### config.mk
export PLATFORM = ihp-sg13g2
export DESIGN_NAME = tmds_encoder_hdmi
export DESIGN_NICKNAME = d
export VERILOG_FILES = /design/src/rtl/tmds_encoder_hdmi.sv
export SDC_FILE = /design/constraint.sdc
export NUM_CORES = 1
export LEC_CHECK = 0
export BUFFER_PORTS_ARGS = -buffer_cell sg13g2_buf_4
export CORE_UTILIZATION = 60
export DETAILED_ROUTE_END_ITERATION = 8
export HOLD_SLACK_MARGIN = 0.03
export PLACE_DENSITY = 0.81
export SYNTH_ARGS = -nofsm -noshare
export SYNTH_HDL_FRONTEND = slang
export SYNTH_SLANG_ARGS = --single-unit
export TNS_END_PERCENT = 50
### constraint.sdc
create_clock -name i_clk -period 9.2 [get_ports i_clk]
set_input_delay 1.84 -clock i_clk [delete_from_list [all_inputs] [get_ports i_clk]]
set_output_delay 1.84 -clock i_clk [all_outputs]
set_load 0.005 [all_outputs]
### src/rtl/tmds_encoder_hdmi.sv
// tmds_encoder_hdmi
//   Multi-channel HDMI TMDS encoder. Each channel produces one 10-bit symbol
//   per pixel clock: DVI video coding with a running disparity bias, control
//   codes, video and data-island guard bands, and TERC4 data-island coding.
//   An optional checker watches the HDMI period sequence (control, preamble
//   and guard bands, video, data island) and raises a sticky error flag.
//
// Parameters
//   NUM_CH : number of channels; channel k takes the guard-band role k mod 3
//   PIPE   : output register stages, 1 or 2
//   CHECK  : 1 enables the sequence checker, 0 holds o_seq_err low
//
// Ports
//   i_clk      pixel clock
//   i_rst      synchronous active-high reset
//   i_mode     0=CTRL 1=VIDEO 2=VIDEO_GB 3=ISLAND_GB 4=TERC4 5..7 reserved
//   i_data     8 bits per channel, channel k at [8k+7:8k]
//   i_ctrl     2 bits per channel (ch0 = {vsync,hsync})
//   i_aux      4-bit TERC4 nibble per channel
//   o_tmds     10-bit symbol per channel, bit 0 transmitted first
//   o_seq_err  sticky sequence-violation flag, same latency as o_tmds
module tmds_encoder_hdmi #(
  parameter int NUM_CH = 3,
  parameter int PIPE   = 1,
  parameter int CHECK  = 1
) (
  input  logic                 i_clk,
  input  logic                 i_rst,
  input  logic [2:0]           i_mode,
  input  logic [8*NUM_CH-1:0]  i_data,
  input  logic [2*NUM_CH-1:0]  i_ctrl,
  input  logic [4*NUM_CH-1:0]  i_aux,
  output logic [10*NUM_CH-1:0] o_tmds,
  output logic                 o_seq_err
);

  localparam logic [2:0] M_CTRL  = 3'd0;
  localparam logic [2:0] M_VIDEO = 3'd1;
  localparam logic [2:0] M_VGB   = 3'd2;
  localparam logic [2:0] M_IGB   = 3'd3;
  localparam logic [2:0] M_TERC4 = 3'd4;

  localparam logic [9:0] SYM_RST   = 10'b1101010100;
  localparam logic [9:0] SYM_GB_HI = 10'b1011001100;
  localparam logic [9:0] SYM_GB_LO = 10'b0100110011;

  localparam logic [2:0] S_CTRL      = 3'd0;
  localparam logic [2:0] S_VGB       = 3'd1;
  localparam logic [2:0] S_VIDEO     = 3'd2;
  localparam logic [2:0] S_IGB_LEAD  = 3'd3;
  localparam logic [2:0] S_ISLAND    = 3'd4;
  localparam logic [2:0] S_IGB_TRAIL = 3'd5;

  if (PIPE != 1 && PIPE != 2) begin : g_bad_pipe
    $error("tmds_encoder_hdmi: PIPE must be 1 or 2");
  end

  function automatic logic [9:0] ctrl_sym(input logic [1:0] c);
    case (c)
      2'b00:   ctrl_sym = 10'b1101010100;
      2'b01:   ctrl_sym = 10'b0010101011;
      2'b10:   ctrl_sym = 10'b0101010100;
      default: ctrl_sym = 10'b1010101011;
    endcase
  endfunction

  function automatic logic [9:0] terc4_sym(input logic [3:0] d);
    case (d)
      4'h0:    terc4_sym = 10'b1010011100;
      4'h1:    terc4_sym = 10'b1001100011;
      4'h2:    terc4_sym = 10'b1011100100;
      4'h3:    terc4_sym = 10'b1011100010;
      4'h4:    terc4_sym = 10'b0101110001;
      4'h5:    terc4_sym = 10'b0100011110;
      4'h6:    terc4_sym = 10'b0110001110;
      4'h7:    terc4_sym = 10'b0100111100;
      4'h8:    terc4_sym = 10'b1011001100;
      4'h9:    terc4_sym = 10'b0100111001;
      4'hA:    terc4_sym = 10'b0110011100;
      4'hB:    terc4_sym = 10'b1011000110;
      4'hC:    terc4_sym = 10'b1010001110;
      4'hD:    terc4_sym = 10'b1001110001;
      4'hE:    terc4_sym = 10'b0101100011;
      default: terc4_sym = 10'b1011000011;
    endcase
  endfunction

  function automatic logic [3:0] ones8(input logic [7:0] d);
    ones8 = 4'd0;
    for (int i = 0; i < 8; i++) ones8 = ones8 + {3'b000, d[i]};
  endfunction

  // Returns {next_bias[4:0], symbol[9:0]} for one video byte.
  function automatic logic [14:0] video_enc(input logic [7:0] d,
                                            input logic signed [4:0] bias);
    logic [8:0]        q_m;
    logic [3:0]        n1;
    logic              use_xnor;
    logic signed [5:0] bal;
    logic signed [5:0] b6;
    logic signed [5:0] nxt;
    logic [9:0]        sym;
    n1       = ones8(d);
    use_xnor = (n1 > 4'd4) || (n1 == 4'd4 && !d[0]);
    q_m[0]   = d[0];
    for (int i = 1; i < 8; i++)
      q_m[i] = use_xnor ? ~(q_m[i-1] ^ d[i]) : (q_m[i-1] ^ d[i]);
    q_m[8] = ~use_xnor;
    // balance = N1 - N0 of q_m[7:0] = 2*N1 - 8
    bal = $signed({1'b0, ones8(q_m[7:0]), 1'b0}) - 6'sd8;
    b6  = 6'(bias);
    if (bias == 5'sd0 || bal == 6'sd0) begin
      sym = {~q_m[8], q_m[8], q_m[8] ? q_m[7:0] : ~q_m[7:0]};
      nxt = q_m[8] ? (b6 + bal) : (b6 - bal);
    end else if (bias[4] == bal[5]) begin
      sym = {1'b1, q_m[8], ~q_m[7:0]};
      nxt = b6 + (q_m[8] ? 6'sd2 : 6'sd0) - bal;
    end else begin
      sym = {1'b0, q_m[8], q_m[7:0]};
      nxt = b6 + bal - (q_m[8] ? 6'sd0 : 6'sd2);
    end
    video_enc = {nxt[4:0], sym};
  endfunction

  logic [10*NUM_CH-1:0] sym_c;

  for (genvar k = 0; k < NUM_CH; k++) begin : g_ch
    localparam int ROLE = k % 3;
    logic signed [4:0] bias;
    logic [14:0]       vid;
    logic [9:0]        sym;

    always_comb begin
      vid = video_enc(i_data[8*k +: 8], bias);
      sym = ctrl_sym(i_ctrl[2*k +: 2]);
      case (i_mode)
        M_VIDEO: sym = vid[9:0];
        M_VGB:   sym = (ROLE == 1) ? SYM_GB_LO : SYM_GB_HI;
        M_IGB:   sym = (ROLE == 0) ? terc4_sym({2'b11, i_ctrl[2*k +: 2]}) : SYM_GB_LO;
        M_TERC4: sym = terc4_sym(i_aux[4*k +: 4]);
        default: ;
      endcase
    end

    // Disparity only carries across consecutive video cycles.
    always_ff @(posedge i_clk) begin
      if (i_rst)                  bias <= 5'sd0;
      else if (i_mode == M_VIDEO) bias <= $signed(vid[14:10]);
      else                        bias <= 5'sd0;
    end

    assign sym_c[10*k +: 10] = sym;
  end

  logic seq_err_p0;

  if (CHECK != 0) begin : g_chk
    logic [2:0] state, state_nx;
    logic [3:0] cnt, cnt_nx;
    logic [1:0] n, n_nx;
    logic [9:0] len, len_nx;
    logic       err;

    always_comb begin
      state_nx = state;
      cnt_nx   = cnt;
      n_nx     = n;
      len_nx   = len;
      err      = 1'b0;
      case (state)
        S_CTRL: begin
          case (i_mode)
            M_CTRL: if (cnt != 4'd8) cnt_nx = cnt + 4'd1;
            M_VGB, M_IGB: begin
              if (cnt == 4'd8) begin
                state_nx = (i_mode == M_VGB) ? S_VGB : S_IGB_LEAD;
                n_nx     = 2'd1;
              end else begin
                err = 1'b1;
              end
            end
            default: err = 1'b1;
          endcase
        end
        S_VGB: begin
          if (n == 2'd1 && i_mode == M_VGB)        n_nx = 2'd2;
          else if (n == 2'd2 && i_mode == M_VIDEO) state_nx = S_VIDEO;
          else                                     err = 1'b1;
        end
        S_VIDEO: begin
          if (i_mode == M_VIDEO) begin
            state_nx = S_VIDEO;
          end else if (i_mode == M_CTRL) begin
            state_nx = S_CTRL;
            cnt_nx   = 4'd1;
          end else begin
            err = 1'b1;
          end
        end
        S_IGB_LEAD: begin
          if (n == 2'd1 && i_mode == M_IGB) begin
            n_nx = 2'd2;
          end else if (n == 2'd2 && i_mode == M_TERC4) begin
            state_nx = S_ISLAND;
            len_nx   = 10'd1;
          end else begin
            err = 1'b1;
          end
        end
        S_ISLAND: begin
          if (i_mode == M_TERC4) begin
            len_nx = len + 10'd1;
            // the incremented length would exceed 576
            if (len >= 10'd576) err = 1'b1;
          end else if (i_mode == M_IGB && len[4:0] == 5'd0) begin
            state_nx = S_IGB_TRAIL;
            n_nx     = 2'd1;
          end else begin
            err = 1'b1;
          end
        end
        S_IGB_TRAIL: begin
          if (n == 2'd1 && i_mode == M_IGB) begin
            n_nx = 2'd2;
          end else if (n == 2'd2 && i_mode == M_CTRL) begin
            state_nx = S_CTRL;
            cnt_nx   = 4'd1;
          end else begin
            err = 1'b1;
          end
        end
        default: err = 1'b1;
      endcase
      // Resync: the offending cycle itself counts as control if it was one.
      if (err) begin
        state_nx = S_CTRL;
        cnt_nx   = (i_mode == M_CTRL) ? 4'd1 : 4'd0;
      end
    end

    always_ff @(posedge i_clk) begin
      if (i_rst) begin
        state      <= S_CTRL;
        cnt        <= 4'd0;
        n          <= 2'd0;
        len        <= 10'd0;
        seq_err_p0 <= 1'b0;
      end else begin
        state      <= state_nx;
        cnt        <= cnt_nx;
        n          <= n_nx;
        len        <= len_nx;
        seq_err_p0 <= seq_err_p0 | err;
      end
    end
  end else begin : g_nochk
    assign seq_err_p0 = 1'b0;
  end

  // ---- stage p0: first output register ----
  logic [10*NUM_CH-1:0] tmds_p0;

  always_ff @(posedge i_clk) begin
    if (i_rst) tmds_p0 <= {NUM_CH{SYM_RST}};
    else       tmds_p0 <= sym_c;
  end

  // ---- stage p1: optional second output register ----
  if (PIPE == 2) begin : g_pipe2
    logic [10*NUM_CH-1:0] tmds_p1;
    logic                 seq_err_p1;

    always_ff @(posedge i_clk) begin
      if (i_rst) begin
        tmds_p1    <= {NUM_CH{SYM_RST}};
        seq_err_p1 <= 1'b0;
      end else begin
        tmds_p1    <= tmds_p0;
        seq_err_p1 <= seq_err_p0;
      end
    end

    assign o_tmds    = tmds_p1;
    assign o_seq_err = seq_err_p1;
  end else begin : g_pipe1
    assign o_tmds    = tmds_p0;
    assign o_seq_err = seq_err_p0;
  end

endmodule

==> Word level (Yosys, flattened, before mapping) <==
Memories as Yosys holds them, arrays and structs flattened.
Cells that the tools add are included.
{ "op_classes": {"n_addsub": 62, "order_cmp": 4, "eq_ne": 45, "muxes": 100, "n_bitwise": 50, "reduce_logical": 42} }
{ "op_table": {"columns": ["cell", "count"], "rows": [
  ["one-hot mux 10 bit (3 select lines)", 5],
  ["adder 4 x 1 -> 4 bit", 24],
  ["two-way mux 10 bit", 9],
  ["one-hot mux 10 bit (4 select lines)", 2],
  ["two-way mux 5 bit", 9],
  ["two-way mux 3 bit", 12],
  ["two-way mux 1 bit", 34],
  ["subtractor 5 bit", 6],
  ["two-way mux 4 bit", 7],
  ["two-way mux 2 bit", 13],
  ["inverter 1 bit", 25],
  ["adder 3 x 1 -> 4 bit", 6],
  ["two-way mux 8 bit", 3],
  ["inequality test 2 bit (second input constant)", 12],
  ["inverter 8 bit", 3],
  ["inequality test 3 bit (second input constant)", 7],
  ["XOR 1 bit", 21],
  ["zero test 5 bit", 4],
  ["one-hot mux 10 bit (2 select lines)", 1],
  ["adder 2 x 1 -> 3 bit", 6],
  ["zero test 6 bit", 3],
  ["one-hot mux 3 bit (6 select lines)", 1],
  ["subtractor 5 x 4 -> 6 bit (second input constant)", 3],
  ["adder 5 x 3 -> 5 bit", 3],
  ["34 further kinds", 84]
]} }
{ "totals": {"ff_bits": 65, "rom_bits": 480, "inputBits": 47, "elab_cells": 315, "mem_count": 3} }
{ "memory_table": {"columns": ["memory", "depth", "word_bits", "read_ports", "rd_ports_with_merged_regs", "wr", "line", "source"], "rows": [
  ["(name not given)", 16, 10, 1, 0, 0, "68", "case (d)"],
  ["(name not given)", 16, 10, 1, 0, 0, "68", null],
  ["(name not given)", 16, 10, 1, 0, 0, "68", null]
]} }

==> Longest topological paths before layout <==
Gate-level depths: netlist of the first run.
{ "depth": {"word_depth": 35, "depth_mapped": 24, "ltp_nobuf": 15} }

==> Worst setup path after synthesis of the first run <==
OpenSTA, ideal clock, no wires.
{ "synth_timing": {"path_kind": "input to register", "startpoint": "in i_data[14]", "endpoint": "reg tmds_p0[16], in the netlist o_tmds[16]", "setup_time_ns": 0.128, "t_arrival_ns": 4.589, "required_time_ns": 9.072, "setup_slack_ns": 4.483, "path_stages": 21, "path_buffers": 6, "cell_sequence": "buf_1 xnor2_1 buf_2 xnor2_1 mux2_1 a221oi_1 or3_1 buf_1 a21o_1 buf_2 mux2_1 or4_1 o21ai_1 and4_1 a221oi_1 buf_1 mux2_1 buf_2 xnor2_1 xnor2_1 o21ai_1"} }
{ "synth_via": {"elab_chain_cells": 30} }
{ "synth_rtl": {"columns": ["item", "line", "source"], "rows": [
  ["start, declared", "30", "input logic [8*NUM_CH-1:0] i_data,"],
  ["branches (longest 28 deep; another with adder 4 x 1 -> 4 bit)", null, null],
  ["two-way mux 10 bit *", "112", "if (bias == 5'sd0 || bal == 6'sd0) begin"],
  ["one-hot mux 10 bit (3 select lines) *", "136", "case (i_mode)"],
  ["end signal, assigned", "264", "if (i_rst) tmds_p0 <= {NUM_CH{SYM_RST}};"],
  ["end signal, assigned", "265", "else tmds_p0 <= sym_c;"],
  ["end, declared", "261", "logic [10*NUM_CH-1:0] tmds_p0;"]
]} }
Every way passes the cells marked *.
A chain may end at the register's enable or synchronous reset.

==> Final worst setup path of the first run <==
{ "layout_timing": {"startpoint": "in i_data[14]", "endpoint": "reg g_ch[1].bias[3]"} }
{ "layout_via": {"elab_chain_cells": 30} }
{ "layout_rtl": {"columns": ["item", "line", "source"], "rows": [
  ["branches (longest 29 deep; another with adder 4 x 1 -> 4 bit)", null, null],
  ["two-way mux 5 bit *", "112", null],
  ["end signal, assigned", "148", "else if (i_mode == M_VIDEO) bias <= $signed(vid[14:10]);"],
  ["end, declared", "129", "logic signed [4:0] bias;"]
]} }
Marks and branches as above.

==> qor.yml, run 1 <==
pwr:
  vdd_ir_drop_max_v: 0.002336
  power_frac_comb: 0.456
  p_switching_mw: 0.4686
  p_total_mw: 1.376
  p_int_mw: 0.9064
  power.density_mw_per_mm2: 75.48
  power_leakage_nw: 620.4
  p_sw_frac: 0.3406
  pwr-share-seq: 0.283
  p_clk_frac: 0.261
synthesis:
  yosys_warnings: 1
  yosysUniqueCellTypes: 35
  synth_top_area_share: 0.1851
  avgSynthCellArea_um2: 11.62
  synth-seq-cells: 62
  synth_most_common_cell: "o21ai_1"
  syn_area_mm2: 0.01641
  synth_ff_type: "dfrbpq_1"
  synth.area.top_cells: "dfrbpq_1 (19%), xnor2_1 (9.9%), o21ai_1 (8.7%)"
  ys_top_cells_by_count: "o21ai_1 (157), nor2_1 (132), nand2_1 (118)"
  yosysTopAreaCell: "dfrbpq_1"
  syn-instance-count: 1412
  ys_seq_area_frac: 0.1851
sta:
  grt_setup_unrepaired: "no"
  fin_setup_tns_ns: 0
  drv_slew: 0
  slew_headroom: 0.7943
  max_freq_ghz: 0.1847
  setup_ws_ns: 3.786
  max_slew.worst_pin.slew_ns: 0.5158
  worst_hold_slack_ns: 0.3183
  period_needed_ns: 5.414
  setup_violations: 0
  final_hold_viol_count: 0
  drv_fanout: 1
  period_share: 0.5885
  skew_ns: 0.01093
floorplanning:
  io_pins: 78
  core.rowCount: 43
  dieHeight_um: 200.4
  nWellTaps: 0
  core_area_mm2: 0.02676
  start_util: 0.6131
  dieArea_mm2: 0.04014
  die_x_um: 200.4
placement:
  gp_congestion: 0.4772
  pre_cts_slack_ns: 3.586
  dp_hpwl_um: 28080
  dp_cells: 1495
  port_buffers: 77
  place_area_mm2: 0.01747
finish:
  nets: 1561
  post-route-util: 0.6811
  stdcell_count: 1514
  diodes: 0
  finalInstanceArea_mm2: 0.01823
  layout-drive-gt1-share: 0.06605
  syn2layout_area_growth_pct: 11.09
clocking:
  cts-root-buf: "buf_8"
  cts_resized: 0
  holdBufCountCts: 0
  cts.sinks: 62
  cts_buffers: 17
  cts_buffer_depth: 2
  cts_tree: "done"
  clkSlewWorstSetupHoldPaths_ns: 0.03
  cts-htree-levels: 4
  postCtsSetupBuffers: 0
  clkLatencyLatePin_ns: 0.29
routing:
  wl_per_cell_um: 23.05
  vias: 10024
  wl_um: 34890
  drc_errors: 0
  drtIter0Drc: 778
  vias_per_cell: 6.621
  dr.pass1.iters: 4
  ant_nets: 0
global_routing:
  antenna_found_initial: 0
  grt-ovfl-total: 0
  grt_pass1_wl_um: 56640
  grt_usage: 0.1143
  grt_max_degree: 17
  first_global_vias: 9543
critical_path:
  r2r_setup_slack_ns: 7.11
  worstSetupEndpoint: "g_ch[1].bias[3]"
  endpoint_kind: "register"
  max_stage_delay_ns: 0.47
  reg2reg_from: "g_chk.state[0]"
  crit_path_start: "i_data[14]"
  worst_ep_arrival_time_ns: 5.55
  crit_chain: "buf_4 -> xnor2_1 -> xnor2_1 -> mux2_1 -> o21ai_1 -> a22oi_1 -> a21oi_1 -> buf_1 -> o21ai_1 -> a221oi_1 -> a21oi_1 -> a221oi_1 -> xnor2_1 -> xor2_1 -> o21ai_1 -> a221oi_1"
  cp.required_ns: 9.34
  critical_path_class: "primary input to register"
  rr_endpoint: "g_chk.len[9]"
  crit_fanout: 8
  r2r.worst_path.cells: 12
  crit_slowest_cell: "a221oi_1"
  startpoint_type: "primary input"
min_path:
  worstHoldStart: "o_seq_err"
  hold_path_class: "register to register"
flow_run:
  maxCapViolCount: 0
run_status:
  violations: "fanout limit"
  status: "finished with violations"
## layer usage
metal	track usage	vias to the layer above	wire [µm]
Metal2	0.2963	4552	18390
Metal5	0	-	10
Metal4	0.005410	2	1853
Metal3	0.1688	386	14640
Metal1	-	5084	-
## kinds of logic (layout without fill, tap and decap cells)
family          count (synthesis)  in the layout  share of synthesized area
simple gates                  610            610                     0.3335
compound gates                377            377                     0.2367
buf+inv                       190            231                    0.08494
xor+xnor                      140            140                     0.1239
flops                          62             62                     0.1851
mux                            32             32                    0.03539
other cells                     1             62                  0.0004424
## flip-flops by register name, summed over array words and instances, names as in the netlist
| signal | cells |
|---|---|
| g_ch.bias | 12 |
| o_seq_err | 1 |
| g_chk.len | 10 |
| g_chk.n | 2 |
| g_chk.state | 3 |
| o_tmds | 30 |
| g_chk.cnt | 4 |
## placed cells by master (no fill, tap or decap), types with 13 or more instances in the layout
| cell | instances |
|---|---|
| nand3b_1 | 15 |
| buf_4 | 77 |
| a221oi_1 | 53 |
| a21oi_1 | 107 |
| buf_1 | 87 |
| buf_16 | 16 |
| xor2_1 | 28 |
| mux2_1 | 32 |
| or3_1 | 13 |
| nand3_1 | 56 |
| nor3_1 | 39 |
| nand2b_1 | 49 |
| tiehi | 62 |
| nor4_1 | 17 |
| nand4_1 | 23 |
| and2_1 | 50 |
| nor2b_1 | 27 |
| or2_1 | 27 |
| dfrbpq_1 | 62 |
| o21ai_1 | 157 |
| inv_1 | 50 |
| xnor2_1 | 112 |
| a21o_1 | 35 |
| and3_1 | 18 |
| nor2_1 | 132 |
| nand2_1 | 118 |
| a22oi_1 | 24 |
## cell type report
| cell class | count | area [µm²] |
|---|---|---|
| Clock buffer | 17 | 749.3 |
| Clock inverter | 2 | 10.89 |
| Fill cell | 1457 | 8535 |
| Inverter | 48 | 261.3 |
| Multi-Input combinational cell | 1159 | 11970 |
| Sequential cell | 62 | 3037 |
| Tie cell | 62 | 450.0 |
| Timing Repair Buffer | 164 | 1749 |
## worst min path at each step
| stage | endpoint | slack [ns] | cells past startpoint |
|---|---|---|---|
| finish | o_seq_err | 0.32 | 2 |
| global route | o_seq_err | 0.33 | 2 |
| CTS | g_chk.len[9] | 0.32 | 2 |
| detailed placement | o_seq_err | 0.31 | 2 |
| global placement | g_chk.len[9] | 0.30 | 2 |
| floorplan | g_chk.len[9] | 0.29 | 2 |
## power by group through the flow
stage	registers [mW]	clock network [mW]	logic (mW)
2_1_floorplan	0.389	0	0.512
3_3_place_gp	0.392	0	0.598
3_5_place_dp	0.392	0	0.614
4_1_cts	0.390	0.364	0.618
5_1_grt	0.391	0.374	0.689
6_report	0.389	0.359	0.627
## critical path: cells and delay by family
family / cells / cell delay [ns]
buf+inv: 2 / 0.30
mux: 1 / 0.26
compound gates: 9 / 1.87
xor+xnor: 4 / 1.29
Power figures use the tool's default switching activity.
==> inputs of run 2 (changes only) <==
Settings changed: CORE_UTILIZATION 60 to 58, PLACE_DENSITY 0.81 to 0.82.
Clock period 9.2 ns to 4.6 ns, I/O delays scaled along.
==> run 2 against run 1 <==
  * The run still ends with fanout limit unresolved
  * Final cell count increased by 0.26%
  * Clock skew about the same
  * Combinational power increased by 100%
  * Hold slack lost 0.010 ns
  * Sequential cell count stayed put
  * Largest cell class unchanged
  * Sequential share of layout area hardly changed
  * Utilization down 2.6 points
==> qor.yml, run 2 (same netlist as run 1, synthesis figures left out) <==
run_status:
  status: "finished with violations"  # unchanged
  violations: "fanout limit"  # unchanged
clocking:
  clkSlewWorstSetupHoldPaths_ns: 0.03  # about the same
  holdBufCountCts: 0  # unchanged
  cts-root-buf: "buf_8"  # unchanged
  cts_resized: 0  # unchanged
  cts_tree: "done"  # unchanged
  cts.sinks: 62  # unchanged
  cts_buffers: 17  # unchanged
  clkLatencyLatePin_ns: 0.30  # was 0.29 ns
  postCtsSetupBuffers: 0  # unchanged
  cts-htree-levels: 4  # unchanged
  cts_buffer_depth: 2  # unchanged
sta:
  final_hold_viol_count: 0  # unchanged
  setup_ws_ns: 0.4795  # was 3.786 ns
  worst_hold_slack_ns: 0.3081  # was 0.3183 ns
  drv_fanout: 1  # unchanged
  skew_ns: 0.01097  # was 0.01093 ns
  max_freq_ghz: 0.2427
  drv_slew: 0  # unchanged
  fin_setup_tns_ns: 0  # unchanged
  period_needed_ns: 4.120
  setup_violations: 0  # unchanged
  max_slew.worst_pin.slew_ns: 0.5418  # was 0.5158 ns
  period_share: 0.8958
  grt_setup_unrepaired: "no"  # unchanged
  slew_headroom: 0.7839  # was 0.7943
routing:
  vias: 10057  # was 10024
  vias_per_cell: 6.625  # was 6.621
  drc_errors: 0  # unchanged
  wl_um: 34870  # was 34890 µm
  ant_nets: 0  # unchanged
  wl_metal3_um: 14830  # was 14640 µm
  wl_metal4_um: 1986  # was 1853 µm
  wl_per_cell_um: 22.97  # was 23.05 µm
  dr.pass1.iters: 5  # was 4
  drtIter0Drc: 735  # was 778
  wirelength_metal2_um: 17990  # was 18390 µm
global_routing:
  grt_pass1_wl_um: 56250  # was 56640 µm
  first_global_vias: 9408  # was 9543
  grt_max_degree: 17  # unchanged
  antenna_found_initial: 0  # unchanged
  grt-ovfl-total: 0  # unchanged
  grt_usage: 0.1099  # was 0.1143
finish:
  fill_cells: 1459  # was 1457
  mostFrequentLayoutCells: "o21ai_1 (157), nor2_1 (132), nand2_1 (118), xnor2_1 (112), a21oi_1 (107)"  # unchanged
  finalInstanceArea_mm2: 0.01825  # was 0.01823 mm²
  nets: 1565  # was 1561
  post-route-util: 0.6552  # was 0.6811
  diodes: 0  # unchanged
  syn2layout_area_growth_pct: 11.27  # was 11.09%
  stdcell_count: 1518  # was 1514
  largest_reg_flops: 30  # unchanged
  layout-drive-gt1-share: 0.06588  # was 0.06605
  final_common_cell: "o21ai_1"  # unchanged
floorplanning:
  dieHeight_um: 203.2  # was 200.4 µm
  core_area_mm2: 0.02786  # was 0.02676 mm²
  io_pins: 78  # unchanged
  nWellTaps: 0  # unchanged
  die_x_um: 203.2  # was 200.4 µm
  core.rowCount: 44  # was 43
  start_util: 0.5888  # was 0.6131
  dieArea_mm2: 0.04128  # was 0.04014 mm²
critical_path:
  endpoint_kind: "register"  # unchanged
  worst_ep_arrival_time_ns: 4.28  # was 5.55 ns
  rr_endpoint: "g_chk.len[9]"  # unchanged
  critical_path_class: "primary input to register"  # unchanged
  cp.required_ns: 4.76  # was 9.34 ns
  crit_fanout: 8  # unchanged
  cp_num_buf_inv: 3  # was 2
  reg2reg_from: "g_chk.state[1]"  # was g_chk.state[0]
  r2r.worst_path.cells: 13  # was 12
  crit_family: "XOR/XNOR gates"  # was compound AO/OA/AOI/OAI gates
  r2r_setup_slack_ns: 2.42  # was 7.11 ns
  crit_chain: "buf_4 -> xnor2_1 -> xor2_1 -> xnor2_1 -> xnor2_1 -> xnor2_1 -> xor2_1 -> nor2b_2 -> o21ai_1 -> a21oi_2 -> inv_1 -> a221oi_1 -> buf_1 -> nor3_1 -> mux2_1 -> or4_1 -> nand4_1"  # was buf_4 -> xnor2_1 -> xnor2_1 -> mux2_1 -> o21ai_1 -> a22oi_1 -> a21oi_1 -> buf_1 -> o21ai_1 -> a221oi_1 -> a21oi_1 -> a221oi_1 -> xnor2_1 -> xor2_1 -> o21ai_1 -> a221oi_1
  startpoint_type: "primary input"  # unchanged
  cp_common_cell: "xnor2_1"
  max_stage_delay_ns: 0.47  # about the same
  crit_slowest_cell: "a221oi_1"  # unchanged
pwr:
  power.density_mw_per_mm2: 151.1  # was 75.48 mW/mm²
  power_frac_comb: 0.458  # was 0.456
  pwr-share-seq: 0.283  # about the same
  p_clk_frac: 0.260  # was 0.261
  p_int_mw: 1.815  # was 0.9064 mW
  power_leakage_nw: 704.3  # was 620.4 nW
  p_total_mw: 2.759  # was 1.376 mW
  p_switching_mw: 0.9428  # was 0.4686 mW
  vdd_ir_drop_max_v: 0.002145  # was 0.002336 V
  p_sw_frac: 0.3417  # was 0.3406
flow_run:
  maxCapViolCount: 0  # unchanged
min_path:
  hold_depth: 2  # unchanged
  hold_path_class: "register to register"  # unchanged
  hold_path_end: "o_seq_err"  # unchanged
  worstHoldStart: "o_seq_err"  # unchanged
placement:
  dp_cells: 1499  # was 1495
  dp_hpwl_um: 27610  # was 28080 µm
  place_area_mm2: 0.01749  # was 0.01747 mm²
  port_buffers: 77  # unchanged
  gp_congestion: 0.5069  # was 0.4772
  pre_cts_slack_ns: 0.2618  # was 3.586 ns
## run 2: changes by cell type in the layout (fill, tap and decap cells not counted)
cell	before	now
buf_1	87	91
## run 2: cell type report
type,instances,area [µm²],share of cell area
clock buffer,17,749.3,0.04105
clock inverter,2,10.89,0.0005964
inverter,48,261.3,0.01431
multi-input combinational,1159,11970,0.6556
sequential,62,3037,0.1664
tie,62,450.0,0.02465
timing repair buffer,168,1778,0.09741
## run 2: worst register-to-register path: cells and delay by family, from the launching register on
kind	cells	stage delay (ns)
buffers and inverters	1	0.15
and+or+nand+nor	11	1.64
DFF	1	0.18
AOI/OAI and AO/OA	1	0.07
## run 2: worst max-delay path by stage
stage,from,slack [ns],endpoint,cells past startpoint
final,i_data[1],0.48,g_ch[0].bias[4],17
after global routing,i_data[1],0.23,g_ch[0].bias[4],17
after CTS,i_data[1],0.56,g_ch[0].bias[4],17
after detailed placement,i_data[1],0.26,g_ch[0].bias[4],17
after global placement,i_data[21],0.41,o_tmds[23],16
after floorplan,i_data[14],0.80,o_tmds[16],21
## run 2: power by group through the flow
stage / Clock, mW / Combinational [mW] / Sequential (mW)
detailed placement: 0 / 1.23 / 0.786
CTS: 0.725 / 1.24 / 0.780
finish: 0.717 / 1.26 / 0.779
global placement: 0 / 1.21 / 0.785
floorplan: 0 / 1.02 / 0.778
global route: 0.747 / 1.39 / 0.782
## run 2: metal layers
| metal | GRT usage | part of all wire | vias to the layer above |
|---|---|---|---|
| Metal1 | - | - | 5109 |
| Metal2 | 0.2832 | 0.52 | 4546 |
| Metal3 | 0.1654 | 0.43 | 391 |
| Metal4 | 0.004855 | 0.057 | 11 |
| Metal5 | 0 | 0.0019 | - |
==> inputs of run 3 (changes only) <==
--- a/config.mk
+++ b/config.mk
@@ -7,7 +7,8 @@
 export LEC_CHECK = 0
-export BUFFER_PORTS_ARGS = -buffer_cell sg13g2_buf_4
-export CORE_UTILIZATION = 58
+export ABC_CLOCK_PERIOD_IN_PS = 4600
+export CORE_UTILIZATION = 60
 export DETAILED_ROUTE_END_ITERATION = 8
+export DONT_BUFFER_PORTS = 1
 export HOLD_SLACK_MARGIN = 0.03
-export PLACE_DENSITY = 0.82
+export PLACE_DENSITY = 0.81
 export SYNTH_ARGS = -nofsm -noshare
==> constraint.sdc (replaced) <==
create_clock -name i_clk -period 4.6 [get_ports i_clk]
set_input_delay 0.46 -clock i_clk [delete_from_list [all_inputs] [get_ports i_clk]]
set_output_delay 0.46 -clock i_clk [all_outputs]
set_load 0.005 [all_outputs]
==> run 3 against run 2 <==
  * Cell area decreased by 8.2%
  * Largest power group unchanged
  * Critical endpoint is now g_ch[1].bias[4]
  * Hold slack worse by 0.089 ns
  * Global-route usage increased by 0.11 points
  * The run still ends with fanout limit unresolved
  * Critical path depth down 2
==> qor.yml, run 3 (same netlist as run 1, synthesis figures left out) <==
routing:
  vias_per_cell: 6.927  # was 6.625
  drtIter0Drc: 953  # was 735
  ant_nets: 0  # unchanged
  wl_per_cell_um: 24.36  # was 22.97 µm
  vias: 9615  # was 10057
  wl_um: 33810  # was 34870 µm
  dr.pass1.iters: 5  # unchanged
  drc_errors: 0  # unchanged
floorplanning:
  nWellTaps: 0  # unchanged
  dieArea_mm2: 0.04014  # was 0.04128 mm²
  core.rowCount: 43  # was 44
  die_x_um: 200.4  # was 203.2 µm
  core_area_mm2: 0.02676  # was 0.02786 mm²
  io_pins: 78  # unchanged
  dieHeight_um: 200.4  # was 203.2 µm
  start_util: 0.6131  # was 0.5888
clocking:
  cts-htree-levels: 4  # unchanged
  clkSlewWorstSetupHoldPaths_ns: 0.03  # about the same
  cts_buffer_depth: 2  # unchanged
  holdBufCountCts: 0  # unchanged
  cts_resized: 0  # unchanged
  postCtsSetupBuffers: 0  # unchanged
  cts_tree: "done"  # unchanged
  cts-root-buf: "buf_8"  # unchanged
  cts_buffers: 17  # unchanged
  cts.sinks: 62  # unchanged
  clkLatencyLatePin_ns: 0.30  # about the same
sta:
  max_slew.worst_pin.slew_ns: 0.5268  # was 0.5418 ns
  period_share: 0.8726  # was 0.8958
  period_needed_ns: 4.014  # was 4.120 ns
  grt_setup_unrepaired: "no"  # unchanged
  final_hold_viol_count: 0  # unchanged
  setup_violations: 0  # unchanged
  drv_slew: 0  # unchanged
  skew_ns: 0.01154  # was 0.01097 ns
  max_freq_ghz: 0.2491  # was 0.2427 GHz
  slew_headroom: 0.7899  # was 0.7839
  fin_setup_tns_ns: 0  # unchanged
  drv_fanout: 1  # unchanged
finish:
  layout-drive-gt1-share: 0.01657  # was 0.06588
  nets: 1435  # was 1565
  fill_cells: 1505  # was 1459
  stdcell_count: 1388  # was 1518
  diodes: 0  # unchanged
  largest_reg_flops: 30  # unchanged
  syn2layout_area_growth_pct: 2.113  # was 11.27%
  mostFrequentLayoutCells: "o21ai_1 (157), nor2_1 (132), nand2_1 (118), xnor2_1 (112), a21oi_1 (107)"  # unchanged
  final_common_cell: "o21ai_1"  # unchanged
  post-route-util: 0.6260  # was 0.6552
pwr:
  p_switching_mw: 0.8852  # was 0.9428 mW
  p_clk_frac: 0.270  # was 0.260
  power.density_mw_per_mm2: 158.3  # was 151.1 mW/mm²
  p_total_mw: 2.652  # was 2.759 mW
  power_frac_comb: 0.435  # was 0.458
  vdd_ir_drop_max_v: 0.004244  # was 0.002145 V
  power_leakage_nw: 695.3  # was 704.3 nW
  pwr-share-seq: 0.295  # was 0.283
  p_int_mw: 1.766  # was 1.815 mW
  p_sw_frac: 0.3338  # was 0.3417
critical_path:
  critical_path_class: "primary input to register"  # unchanged
  crit_slowest_cell: "a221oi_1"  # unchanged
  worst_ep_arrival_time_ns: 4.20  # was 4.28 ns
  crit_family: "compound AO/OA/AOI/OAI gates"  # was XOR/XNOR gates
  max_stage_delay_ns: 0.47  # about the same
  cp_num_buf_inv: 1  # was 3
  crit_fanout: 8  # unchanged
  startpoint_type: "primary input"  # unchanged
  crit_chain: "xnor2_1 -> xnor2_1 -> mux2_1 -> a221oi_1 -> or3_1 -> a21o_1 -> buf_1 -> a21oi_1 -> a221oi_1 -> a21oi_1 -> a221oi_1 -> xnor2_1 -> mux2_1 -> a21oi_1 -> and3_1"  # was buf_4 -> xnor2_1 -> xor2_1 -> xnor2_1 -> xnor2_1 -> xnor2_1 -> xor2_1 -> nor2b_2 -> o21ai_1 -> a21oi_2 -> inv_1 -> a221oi_1 -> buf_1 -> nor3_1 -> mux2_1 -> or4_1 -> nand4_1
  endpoint_kind: "register"  # unchanged
  cp.required_ns: 4.79  # was 4.76 ns
run_status:
  violations: "fanout limit"  # unchanged
  status: "finished with violations"  # unchanged
placement:
  dp_cells: 1369  # was 1499
  dp_hpwl_um: 26260  # was 27610 µm
  port_buffers: 0  # was 77
  gp_congestion: 0.4727  # was 0.5069
global_routing:
  first_global_vias: 8909  # was 9408
  grt_usage: 0.1110  # was 0.1099
  grt_max_degree: 31  # was 17
  grt_pass1_wl_um: 54540  # was 56250 µm
  antenna_found_initial: 0  # unchanged
  grt-ovfl-total: 0  # unchanged
min_path:
  hold_path_class: "primary input to register"  # was register to register
flow_run:
  maxCapViolCount: 0  # unchanged
[run 3: worst paths after layout]
path	start	endpoint	slack, ns	cells past startpoint
setup reg to reg	g_chk.state[1]	g_chk.len[9]	2.39	13
setup / recovery	i_data[14]	g_ch[1].bias[4]	0.59	15
hold / removal	i_rst	o_tmds[15]	0.22	1
hold reg to reg	g_chk.len[9]	g_chk.len[9]	0.31	2
[run 3: metrics by stage]
step | setup WS (ns) | instance area (µm²) | hold WS [ns]
2_1_floorplan | 1.263 | 16850 | 0.2871
3_3_place_gp | 0.6276 | 15990 | 0.2933
3_5_place_dp | 0.3566 | 15990 | 0.3014
4_1_cts | 0.6541 | 16750 | 0.2227
5_1_grt | 0.3111 | 16750 | 0.2029
6_report | 0.5860 | 16750 | 0.2194
[run 3: layout make-up]
type	count	area, µm²	area share
multi-input combinational	1159	11970	0.7144
sequential	62	3037	0.1813
clock buffer	17	749.3	0.04473
tie	62	450.0	0.02686
timing repair buffer	38	275.8	0.01646
inverter	48	261.3	0.01560
clock inverter	2	10.89	0.0006498
[run 3: metal layers]
metal   up-vias  GRT usage  routed length (µm)
Metal1     4820          -                   -
Metal2     4348     0.2873               17070
Metal3      439     0.1672               14360
Metal4        8   0.001987                2358
Metal5        -          0                  25
[run 3: power by group through the flow]
| stage | clock, mW | combinational (mW) | sequential [mW] |
|---|---|---|---|
| after floorplan | 0 | 1.02 | 0.778 |
| after global placement | 0 | 1.09 | 0.789 |
| after detailed placement | 0 | 1.13 | 0.790 |
| after CTS | 0.723 | 1.13 | 0.784 |
| after global routing | 0.746 | 1.27 | 0.786 |
| final | 0.716 | 1.15 | 0.783 |
